$ cat src/rtl/in_port_if.sv
// Device/CPU-side signal bundle of the input-port buffer.
// Valid/ready convention: the device holds InputDev valid from Strobe rise until it sees Ack;
// the buffer accepts exactly one word per Strobe pulse and the CPU consumes the head word
// on the falling edge of InPortout.
interface in_port_if #(
  parameter int DATA_W = 32,
  parameter int DEPTH  = 4
);
  localparam int CW = $clog2(DEPTH) + 1;

  logic [DATA_W-1:0] InputDev;
  logic              Strobe;
  logic              Ack;
  logic              InPortout;
  logic [DATA_W-1:0] BusMuxIn_InPort;
  logic              DataValid;
  logic              Full;
  logic [CW-1:0]     Count;

  modport master (
    output InputDev, Strobe, InPortout,
    input  Ack, BusMuxIn_InPort, DataValid, Full, Count
  );

  modport slave (
    input  InputDev, Strobe, InPortout,
    output Ack, BusMuxIn_InPort, DataValid, Full, Count
  );
endinterface

$ cat src/rtl/in_port_buffer.sv
// Input-port buffer: captures device words over a 4-phase Strobe/Ack handshake into a
// small first-word-fall-through FIFO whose head feeds the CPU bus mux.
module in_port_buffer #(
  parameter int DATA_W      = 32,
  parameter int DEPTH       = 4,
  parameter int SYNC_STAGES = 2
) (
  input  logic       Clock,
  input  logic       Clear,
  in_port_if.slave   port_if,
  output logic       dbg_state_o
);
  localparam int AW = $clog2(DEPTH);
  localparam int CW = $clog2(DEPTH) + 1;

  typedef enum logic {
    ST_IDLE = 1'b0,
    ST_ACK  = 1'b1
  } state_e;

  state_e                  state_q;
  logic                    ack_q;
  logic [SYNC_STAGES-1:0]  sync_q;
  logic                    inport_q;
  logic [AW-1:0]           wptr_q;
  logic [AW-1:0]           rptr_q;
  logic [CW-1:0]           count_q;
  logic [CW-1:0]           count_d;
  logic [DATA_W-1:0]       mem_q [DEPTH];

  logic strobe_s;
  logic full;
  logic not_empty;
  logic push;
  logic pop;

  assign strobe_s  = sync_q[SYNC_STAGES-1];
  assign full      = (count_q == CW'(DEPTH));
  assign not_empty = (count_q != '0);
  // Full is judged before any same-edge pop, so a stalled word lands one edge after the pop.
  assign push      = (state_q == ST_IDLE) && strobe_s && !full;
  assign pop       = inport_q && !port_if.InPortout && not_empty;

  always_comb begin
    count_d = count_q;
    if (push && !pop) begin
      count_d = count_q + CW'(1);
    end else if (!push && pop) begin
      count_d = count_q - CW'(1);
    end
  end

  always_ff @(posedge Clock) begin
    if (!Clear) begin
      sync_q   <= '0;
      state_q  <= ST_IDLE;
      ack_q    <= 1'b0;
      inport_q <= 1'b0;
      wptr_q   <= '0;
      rptr_q   <= '0;
      count_q  <= '0;
    end else begin
      sync_q[0] <= port_if.Strobe;
      for (int i = 1; i < SYNC_STAGES; i++) begin
        sync_q[i] <= sync_q[i-1];
      end
      inport_q <= port_if.InPortout;
      count_q  <= count_d;
      if (push) wptr_q <= wptr_q + AW'(1);
      if (pop)  rptr_q <= rptr_q + AW'(1);
      case (state_q)
        ST_IDLE: begin
          if (push) begin
            ack_q   <= 1'b1;
            state_q <= ST_ACK;
          end
        end
        ST_ACK: begin
          if (!strobe_s) begin
            ack_q   <= 1'b0;
            state_q <= ST_IDLE;
          end
        end
        default: begin
          ack_q   <= 1'b0;
          state_q <= ST_IDLE;
        end
      endcase
    end
  end

  // Storage is deliberately left uncleared; pointers and count define what is valid.
  always_ff @(posedge Clock) begin
    if (Clear && push) begin
      mem_q[wptr_q] <= port_if.InputDev;
    end
  end

  assign port_if.Ack             = ack_q;
  assign port_if.Count           = count_q;
  assign port_if.Full            = full;
  assign port_if.DataValid       = not_empty;
  assign port_if.BusMuxIn_InPort = not_empty ? mem_q[rptr_q] : '0;
  assign dbg_state_o             = state_q;
endmodule
$ cat src/flat_wrapper.sv
// flat-port wrapper written by rule: the top's interface ports become plain ports
module in_port_buffer_flat 
#(
  parameter int DATA_W      = 32,
  parameter int DEPTH       = 4,
  parameter int SYNC_STAGES = 2
)
  (Clock, Clear, dbg_state_o, port_if_InputDev, port_if_Strobe, port_if_InPortout, port_if_Ack, port_if_BusMuxIn_InPort, port_if_DataValid, port_if_Full, port_if_Count);
  in_port_if #(.DATA_W(DATA_W), .DEPTH(DEPTH)) port_if_i ();
  input  logic Clock;
  input  logic Clear;
  output logic dbg_state_o;
  input wire logic [$bits(port_if_i.InputDev)-1:0] port_if_InputDev;
  input wire logic [$bits(port_if_i.Strobe)-1:0] port_if_Strobe;
  input wire logic [$bits(port_if_i.InPortout)-1:0] port_if_InPortout;
  output wire logic [$bits(port_if_i.Ack)-1:0] port_if_Ack;
  output wire logic [$bits(port_if_i.BusMuxIn_InPort)-1:0] port_if_BusMuxIn_InPort;
  output wire logic [$bits(port_if_i.DataValid)-1:0] port_if_DataValid;
  output wire logic [$bits(port_if_i.Full)-1:0] port_if_Full;
  output wire logic [$bits(port_if_i.Count)-1:0] port_if_Count;
  assign port_if_i.InputDev = port_if_InputDev;
  assign port_if_i.Strobe = port_if_Strobe;
  assign port_if_i.InPortout = port_if_InPortout;
  assign port_if_Ack = port_if_i.Ack;
  assign port_if_BusMuxIn_InPort = port_if_i.BusMuxIn_InPort;
  assign port_if_DataValid = port_if_i.DataValid;
  assign port_if_Full = port_if_i.Full;
  assign port_if_Count = port_if_i.Count;
  in_port_buffer #(.DATA_W(DATA_W), .DEPTH(DEPTH), .SYNC_STAGES(SYNC_STAGES)) u_core (.Clock(Clock), .Clear(Clear), .port_if(port_if_i), .dbg_state_o(dbg_state_o));
endmodule
$ cat config.mk
export PLATFORM = ihp-sg13g2
export DESIGN_NAME = in_port_buffer_flat
export DESIGN_NICKNAME = d
export VERILOG_FILES = /design/src/rtl/in_port_if.sv /design/src/rtl/in_port_buffer.sv /design/src/flat_wrapper.sv
export SDC_FILE = /design/constraint.sdc
export NUM_CORES = 1
export LEC_CHECK = 0
export ABC_CLOCK_PERIOD_IN_PS = 1300
export BUFFER_PORTS_ARGS = -buffer_cell sg13g2_buf_4
export CAP_MARGIN = 25
export CORE_MARGIN = 22
export CORE_UTILIZATION = 45
export CTS_CLUSTER_DIAMETER = 150
export DETAILED_ROUTE_END_ITERATION = 10
export PLACE_DENSITY_LB_ADDON = 0.2
export SETUP_SLACK_MARGIN = 0.5
export SYNTH_ARGS = -nofsm -noshare
export SYNTH_HDL_FRONTEND = slang
export SYNTH_SLANG_ARGS = --single-unit
$ cat constraint.sdc
create_clock -name Clock -period 1.3 [get_ports Clock]
set_input_delay 0.26 -clock Clock [delete_from_list [all_inputs] [get_ports Clock]]
set_output_delay 0.26 -clock Clock [all_outputs]
set_load 0.1 [all_outputs]
==> results.py, run 1 <==
metrics = {
    "clocking": {
        "cts_buffer_depth": 3,
        "cts.sinks": 142,
        "cts_tree": "done",
        "cts-root-buf": "buf_8",
        "cts_made_buffers": 49,
        "htreeDepth": 5,
        "clk_pin_slew_ns": 0.03,
        "ctsHoldBuffers": 0,
        "worstSkewPairLatency_ns": 0.37,
    },
    "detailed_routing": {
        "metal2_length_um": 11920,
        "dr.pass1.iters": 4,
        "wl_metal3_um": 9169,
        "dr_wl_metal4_um": 39,
        "routedWlPerCell_um": 28.13,
        "avgViaCountPerCell": 5.330,
        "drc": 0,
        "finalWirelength_um": 21130,
        "num_vias": 4003,
        "ant_nets": 0,
        "first_iter_violations": 148,
    },
    "finish": {
        "multi_input_area_um2": 4425,
        "seq_area_um2": 6971,
        "finalInstanceArea_um2": 18080,
        "diodes": 0,
        "drive_above_1_share_pct": 33.16,
        "nFillCells": 1026,
        "fin_cells": 751,
        "finish.net_count": 775,
        "syn2layout_area_growth_pct": 50.97,
    },
    "timing": {
        "setup_viol": 33,
        "rsz0062_at_grt": "yes",
        "max_freq_ghz": 0.6812,
        "period_share_pct": 112.9,
        "fin_crit_ns": 1.468,
        "layout_setup_ws_ns": -0.1680,
        "slew-limit-headroom_pct": 92.99,
        "drv_fanout": 1,
        "fin_skew_ns": 0.005713,
        "tightest_slew_ns": 0.1759,
        "drv_slew": 0,
        "final-hold-violation-count": 0,
    },
    "global_route": {
        "use_metal4_pct": 0,
        "grt_util_metal3_pct": 10.89,
        "grt_pass1_vias": 4664,
        "groute.usage.overall_pct": 6.742,
        "grt-busiest-layer": "Metal2",
        "antenna_found_initial": 0,
        "grt_max_degree": 17,
        "grt_pass1_wl_um": 32520,
        "metal2_usage_pct": 16.71,
        "grt-ovfl-total": 0,
    },
    "synthesis": {
        "ys_warn_count": 1,
        "yosys_register_bits": 142,
        "synthFlopType": "dfrbpq_1",
        "syn-cell-area_um2": 11980,
        "synthCells": 421,
        "synth_cell_types": 30,
        "syn_avg_cell_area_um2": 28.45,
        "yosysSeqAreaShare_pct": 58.07,
    },
    "placement": {
        "postPlaceCellArea_um2": 14060,
        "hpwl_um": 14350,
        "io_buffers": 74,
        "dp.cells": 645,
        "preCtsSetupSlack_ns": 0.1204,
        "place_congestion": 0.5034,
    },
    "worst_setup_path": {
        "criticalPathCategory": "reg -> out",
        "worst_ep_arrival_time_ns": 1.21,
        "crit_path_start_kind": "register",
        "endpoint_kind": "output port",
        "crit_required_ns": 1.04,
        "crit_fanout": 7,
    },
    "floorplanning": {
        "die_h_um": 207.2,
        "ios": 75,
        "start_util_pct": 46.37,
        "std_cell_rows": 42,
        "fp.dieArea_um2": 42910,
        "taps": 0,
        "core-area_um2": 25830,
        "die_w_um": 207.2,
    },
    "run": {
        "maxCapViolations": 0,
    },
    "run_status": {
        "violations": "fanout limit, setup timing",
        "status": "finished with violations",
    },
    "power_and_ir_drop": {
        "leakage_nw": 702.7,
        "irDropWorstVdd_v": 0.007093,
        "power.density_nw_per_um2": 726.4,
    },
    "hold_path": {
        "hold_path.class": "in -> reg",
    },
}
-- repair_timing --
action                     4_1_cts  5_1_grt
resized for setup              161       26
setup endpoints to repair      176      178
pin swaps                       22       14
setup buffers                   36        7
-- layout by cell type (no fill, tap or decap), drive strengths merged, types with 2 or more instances in the layout --
master / count
buf: 206
tiehi: 142
dfrbpq: 142
mux2: 128
and2: 36
mux4: 32
inv: 20
nand3: 10
nor2: 7
a21oi: 5
xnor2: 3
nand2b: 3
nand2: 3
and4: 2
nor2b: 2
a21o: 2
o21ai: 2
-- synth_stat cells, types with 3 or more instances --
library cell | number | share of area, %
dfrbpq_1 | 142 | 58
mux2_1 | 124 | 19
and2_1 | 36 | 2.7
mux4_1 | 32 | 10
nand3_1 | 10 | 0.76
buf_2 | 9 | 0.68
buf_8 | 8 | 1.6
buf_1 | 7 | 0.42
buf_16 | 7 | 2.7
inv_1 | 6 | 0.27
nor2_1 | 6 | 0.36
mux2_2 | 4 | 0.67
a21oi_1 | 3 | 0.23
nand2_1 | 3 | 0.18
xnor2_1 | 3 | 0.36
-- routing by layer --
layer   share of wire, %  vias to the layer above
Metal1                 -                     2185
Metal2                56                     1802
Metal3                43                       16
Metal4              0.18                        0
Metal5                 0                        -
-- path summary, 6_finish.rpt --
| path | startpoint | end | slack, ns | cells after the start |
|---|---|---|---|---|
| max | register | port_if_BusMuxIn_InPort[24] | -0.17 | 5 |
| min | port_if_Strobe | u_core.sync_q[0] | 0.04 | 2 |
| max reg2reg | u_core.port_if.Count[0] | u_core.mem_q[3][11] | 0.03 | 10 |
| min reg2reg | u_core.sync_q[0] | u_core.sync_q[1] | 0.27 | 1 |
-- per-stage QoR --
| stage | utilization (%) | hold slack, ns | power [mW] | setup TNS (ns) |
|---|---|---|---|---|
| floorplan | - | 0.2490 | 7.446 | 0 |
| global placement | 54.42 | 0.2607 | 7.698 | 0 |
| detailed placement | 54.42 | 0.2651 | 7.719 | 0 |
| CTS | 68.77 | 0.02813 | 13.16 | -5.368 |
| global route | 70.00 | 0.02540 | 13.54 | -8.515 |
| finish | 70.00 | 0.04446 | 13.14 | -4.583 |
-- report_power, final --
group | switching, mW | internal, mW
combinational | 0.487 | 0.735
clock | 1.58 | 3.68
sequential | 0.153 | 6.51
total | 2.22 | 10.9
-- cell families (layout without fill, tap and decap cells) --
| kind of cell | count (synthesis) | count (layout) | share of synthesized area (%) |
|---|---|---|---|
| muxes | 160 | 160 | 29.63 |
| DFF | 142 | 142 | 58.07 |
| and+or+nand+nor | 67 | 67 | 5.195 |
| buffers and inverters | 37 | 226 | 5.604 |
| AOI/OAI and AO/OA | 10 | 10 | 0.9543 |
| xor gates and xnor gates | 4 | 4 | 0.4847 |
| other | 1 | 142 | 0.06059 |
-- worst max-delay path, cell delays in order, from the launching register on --
cell	delay [ns]
dfrbpq_2	0.20
buf_8	0.10
buf_2	0.10
mux4_1	0.23
and2_2	0.11
buf_16	0.09
-- cell type report --
class                      count  share of cell area [%]
clock buffer                  49                   8.317
clock inverter                14                  0.4214
inverter                       6                  0.2207
multi-input combinational    241                   24.47
sequential                   142                   38.55
tie                          142                   5.699
timing repair buffer         157                   22.32
-- registers in the layout (all words and copies together) (netlist names), named ones only --
signal	count
u_core.inport_q	1
u_core.sync_q	2
u_core.port_if.Ack	1
u_core.dbg_state_o	1
u_core.mem_q	128
u_core.port_if.Count	3
u_core.wptr_q	2
u_core.rptr_q	2
Note: power is estimated with default switching activity, not from simulation.
==> run 2, diff against run 1 <==
--- a/config.mk
+++ b/config.mk
@@ -12,8 +12,9 @@
 export CORE_UTILIZATION = 45
 export CTS_CLUSTER_DIAMETER = 150
 export DETAILED_ROUTE_END_ITERATION = 10
-export PLACE_DENSITY_LB_ADDON = 0.2
+export PLACE_DENSITY = 0.77
 export SETUP_SLACK_MARGIN = 0.5
 export SYNTH_ARGS = -nofsm -noshare
 export SYNTH_HDL_FRONTEND = slang
 export SYNTH_SLANG_ARGS = --single-unit
+export TNS_END_PERCENT = 10
==> run 2 against run 1 <==
Effect of this change:
- the run still ends with fanout limit, setup timing unresolved
- fmax increased by 0.49%
- first-iteration DRC count rose by 22%
- hold slack better by 0.0030 ns
- total power decreased by 0.15%
- clock skew up 0.00073 ns
- final area is 4.5% lower
- die area unchanged
- sequential share of layout area is 1.8 points higher
- clock-buffer cell count stayed put
- setup slack improved by 0.0072 ns
==> results.py, run 2 (same netlist as run 1, synthesis figures left out) <==
metrics = {
    "run_status": {
        "status": "finished with violations",
        "violations": "fanout limit, setup timing",
    },
    "finish": {
        "largest_reg_flops": 128,
        "drive_above_1_share_pct": 31.87,
        "nFillCells": 1074,
        "utilization_pct": 66.87,
        "max_flop_register": "u_core.mem_q",
        "finalInstanceArea_um2": 17270,
        "seq_area_um2": 6969,
        "finish.net_count": 752,
        "diodes": 0,
        "final_cell_mix": "tiehi (142), dfrbpq_1 (135), mux2_1 (124)",
        "syn2layout_area_growth_pct": 44.21,
        "multi_input_area_um2": 4429,
        "final_common_cell": "tiehi",
    },
    "worst_setup_path": {
        "crit_fanout": 7,
        "cp_top_family": "buffers and inverters",
        "worst_ep_arrival_time_ns": 1.20,
        "slowest_stage": "mux4_1",
        "crit_path_start_kind": "register",
        "reg2reg_from": "u_core.dbg_state_o",
        "r2r-end": "u_core.mem_q[1][18]",
        "criticalPathCategory": "reg -> out",
        "cp_slowest_stage_delay_ns": 0.23,
        "timing.critical_path.buf_inv": 3,
        "crit_required_ns": 1.04,
        "rrSetupSlack_ns": 0.02,
        "worst-r2r-cell-count": 6,
        "cpMostUsedCell": "buf_8",
        "endpoint_kind": "output port",
        "cp_cell_sequence": "buf_8, buf_1, mux4_1, and2_2, buf_8",
    },
    "timing": {
        "tns_ns": -4.509,
        "tightest_slew_ns": 0.3046,
        "fin_crit_ns": 1.461,
        "final-hold-violation-count": 0,
        "layout_setup_ws_ns": -0.1608,
        "max_freq_ghz": 0.6845,
        "drv_slew": 0,
        "period_share_pct": 112.4,
        "rsz0062_at_grt": "yes",
        "setup_viol": 32,
        "slew-limit-headroom_pct": 87.85,
        "fin_skew_ns": 0.006442,
        "drv_fanout": 1,
    },
    "floorplanning": {
        "die_w_um": 207.2,
        "taps": 0,
        "std_cell_rows": 42,
        "start_util_pct": 46.37,
        "fp.dieArea_um2": 42910,
        "ios": 75,
        "core-area_um2": 25830,
        "die_h_um": 207.2,
    },
    "detailed_routing": {
        "num_vias": 4069,
        "dr.pass1.iters": 4,
        "finalWirelength_um": 21670,
        "first_iter_violations": 180,
        "avgViaCountPerCell": 5.589,
        "ant_nets": 0,
        "routedWlPerCell_um": 29.76,
        "drc": 0,
    },
    "power_and_ir_drop": {
        "power.density_nw_per_um2": 759.3,
        "comb_power_share_pct": 9.0,
        "irDropWorstVdd_v": 0.003816,
        "intPower_mw": 10.88,
        "p_seq_share_pct": 50.8,
        "leakage_nw": 731.1,
        "p_switching_mw": 2.232,
        "switching_share_pct": 17.01,
        "clkPwrFrac_pct": 40.2,
    },
    "placement": {
        "place_congestion": 0.5152,
        "postPlaceCellArea_um2": 14110,
        "hpwl_um": 15020,
        "io_buffers": 74,
        "preCtsSetupSlack_ns": 0.08005,
    },
    "clocking": {
        "worstSkewPairLatency_ns": 0.37,
        "clk_pin_slew_ns": 0.03,
        "cts_tree": "done",
        "cts_made_buffers": 49,
        "htreeDepth": 5,
        "cts-root-buf": "buf_8",
        "cts_buffer_depth": 3,
        "cts.sinks": 142,
        "ctsHoldBuffers": 0,
    },
    "global_route": {
        "groute.usage.overall_pct": 6.859,
        "grt-ovfl-total": 0,
        "grt_pass1_wl_um": 32880,
        "grt_pass1_vias": 4571,
        "grt_max_degree": 17,
        "antenna_found_initial": 0,
    },
    "run": {
        "maxCapViolations": 0,
    },
    "hold_path": {
        "min-delay-start": "port_if_Strobe",
        "hold_path.class": "in -> reg",
        "min_to": "u_core.sync_q[0]",
        "hold_depth": 2,
    },
}
==> run 2: timing repair <==
item | CTS | global route
pin swaps | 13 | 18
setup buffers | 9 | 6
endpoints found under the setup margin | 175 | 178
resized for setup | 111 | 28
==> run 2: layer usage <==
layer,share of wire [%],track usage (%),up-vias,wire [um]
Metal1,-,-,2141,-
Metal2,55,16.74,1892,11850
Metal3,45,11.28,34,9669
Metal4,0.67,0,2,145
Metal5,0.028,0,-,6
==> run 2: metrics by stage <==
step	hold WS, ns	total power [mW]	std cells
CTS	0.02386	13.12	722
global placement	0.2538	7.678	650
finish	0.04747	13.12	728
global route	0.02461	13.48	728
floorplan	0.2490	7.446	562
detailed placement	0.2525	7.720	650
==> run 2: worst max path at each step <==
stage / slack (ns) / depth (start not counted) / endpoint
floorplan: 0.03 / 5 / port_if_BusMuxIn_InPort[22]
global placement: 0.1 / 6 / u_core.mem_q[1][27]
detailed placement: 0.08 / 5 / u_core.mem_q[1][2]
CTS: -0.18 / 5 / port_if_BusMuxIn_InPort[2]
global route: -0.23 / 5 / port_if_BusMuxIn_InPort[21]
finish: -0.16 / 5 / port_if_BusMuxIn_InPort[29]
==> run 2: layout make-up <==
cell class / count / area share, %
flip-flops and latches: 142 / 40.34
multi-input cells: 241 / 25.64
repair buffers: 134 / 18.71
clock buffers: 49 / 8.707
tie cells: 142 / 5.966
clock inverters: 14 / 0.4411
inverters: 6 / 0.1996
==> run 2: power groups by stage <==
stage	Sequential, mW	Combinational (mW)	Clock (mW)
floorplan	6.66	0.785	0
CTS	6.66	1.15	5.32
global route	6.70	1.26	5.53
global placement	6.68	0.994	0
detailed placement	6.71	1.01	0
finish	6.66	1.18	5.27
==> run 3, diff against run 2 <==
==> constraint.sdc (replaced) <==
create_clock -name Clock -period 1.3 [get_ports Clock]
set_input_delay 0.195 -clock Clock [delete_from_list [all_inputs] [get_ports Clock]]
set_output_delay 0.195 -clock Clock [all_outputs]
set_load 0.1 [all_outputs]
==> run 3 against run 2 <==
Effect of this change:
- the run still ends with fanout limit, setup timing unresolved
- largest cell class unchanged
- sequential share of layout area shrank 0.68 points
- final area grew 1.7%
- clock skew is 0.0051 ns higher
- sequential power about the same
- clock-buffer cell count stayed put
- routed wire length rose by 1.8%
- global-route usage rose by 0.14 points
- via count fell by 0.42%
- largest power group unchanged
- clock power is essentially flat
==> results.py, run 3 (same netlist as run 1, synthesis figures left out) <==
metrics = {
    "run_status": {
        "status": "finished with violations",
        "violations": "fanout limit, setup timing",
    },
    "detailed_routing": {
        "dr.pass1.iters": 4,
        "num_vias": 4052,
        "finalWirelength_um": 22070,
        "avgViaCountPerCell": 5.528,
        "routedWlPerCell_um": 30.11,
        "first_iter_violations": 177,
        "drc": 0,
        "ant_nets": 0,
    },
    "global_route": {
        "antenna_found_initial": 0,
        "grt_pass1_vias": 4575,
        "grt-ovfl-total": 0,
        "grt_max_degree": 17,
        "groute.usage.overall_pct": 6.998,
        "grt_pass1_wl_um": 33480,
    },
    "floorplanning": {
        "start_util_pct": 46.37,
        "core-area_um2": 25830,
        "fp.dieArea_um2": 42910,
        "taps": 0,
        "die_h_um": 207.2,
        "ios": 75,
        "std_cell_rows": 42,
        "die_w_um": 207.2,
    },
    "clocking": {
        "clk_pin_slew_ns": 0.03,
        "htreeDepth": 5,
        "cts.sinks": 142,
        "cts-root-buf": "buf_8",
        "cts_made_buffers": 49,
        "worstSkewPairLatency_ns": 0.37,
        "cts_buffer_depth": 3,
        "cts_tree": "done",
    },
    "power_and_ir_drop": {
        "irDropWorstVdd_v": 0.01302,
        "total_power_mw": 13.20,
        "leakage_nw": 725.7,
        "power.density_nw_per_um2": 751.1,
    },
    "timing": {
        "slew-limit-headroom_pct": 91.67,
        "fin_crit_ns": 1.402,
        "max_freq_ghz": 0.7133,
        "fin_skew_ns": 0.01156,
        "tightest_slew_ns": 0.2088,
        "period_share_pct": 107.8,
        "final-hold-violation-count": 0,
        "layout_setup_ws_ns": -0.1020,
        "setup_viol": 32,
        "rsz0062_at_grt": "yes",
        "tns_ns": -2.213,
        "drv_slew": 0,
        "drv_fanout": 1,
    },
    "finish": {
        "syn2layout_area_growth_pct": 46.71,
        "max_flop_register": "u_core.mem_q",
        "finalInstanceArea_um2": 17570,
        "final_cell_mix": "tiehi (142), dfrbpq_1 (134), mux2_1 (124)",
        "final_common_cell": "tiehi",
        "diodes": 0,
        "largest_reg_flops": 128,
        "drive_above_1_share_pct": 31.38,
        "finish.net_count": 757,
    },
    "worst_setup_path": {
        "crit_path_start_kind": "register",
        "endpoint_kind": "output port",
        "worst_ep_arrival_time_ns": 1.21,
        "crit_fanout": 5,
        "criticalPathCategory": "reg -> out",
        "crit_required_ns": 1.11,
    },
    "hold_path": {
        "hold_path.class": "in -> reg",
    },
    "placement": {
        "hpwl_um": 15260,
        "postPlaceCellArea_um2": 13980,
        "preCtsSetupSlack_ns": 0.06550,
        "io_buffers": 74,
        "place_congestion": 0.4992,
    },
    "run": {
        "maxCapViolations": 0,
    },
}
[run 3: timing repair]
action,CTS,global route
pin swaps,24,23
endpoints found under the setup margin,175,178
gates resized for setup,139,28
hold endpoints to repair,5,13
setup buffers,9,5
hold buffers,5,6
[run 3: final timing paths]
check,from,endpoint,slack [ns],cells past startpoint
max,register,port_if_BusMuxIn_InPort[1],-0.10,5
min,port_if_InputDev[26],u_core.mem_q[2][26],0.03,2
max reg2reg,u_core.dbg_state_o,u_core.mem_q[1][6],0.08,6
min reg2reg,u_core.sync_q[0],u_core.sync_q[1],0.27,1
[run 3: metal layers]
layer	vias up	track usage [%]	wire length, um
Metal1	2151	-	-
Metal5	-	0	0
Metal2	1870	17.88	12720
Metal4	0	0.05205	133
Metal3	31	10.85	9215
[run 3: final cells by class]
cell class                      count  area (um^2)
Multi-Input combinational cell    241         4436
Tie cell                          142         1031
Sequential cell                   142         6971
Inverter                            6        38.10
Clock inverter                     14        76.20
Fill cell                        1044         8259
Clock buffer                       49         1504
Timing Repair Buffer              139         3518
[run 3: per-stage QoR]
stage / hold WS [ns] / utilization (%) / std cells
after floorplan: 0.2490 / - / 562
after global placement: 0.2535 / 54.12 / 645
final: 0.03117 / 68.03 / 733
after detailed placement: 0.2613 / 54.12 / 645
after CTS: 0.0009174 / 66.22 / 722
after global routing: 0.003015 / 68.03 / 733
[run 3: worst max-delay path: stages (launching register included)]
cell	delay, ns
dfrbpq_2	0.20
buf_8	0.10
buf_8	0.09
mux4_1	0.24
and2_1	0.10
buf_8	0.11
[run 3: power by group]
part / switching, mW / internal [mW]
logic: 0.495 / 0.736
clock network: 1.62 / 3.68
registers: 0.161 / 6.51
total: 2.28 / 10.9
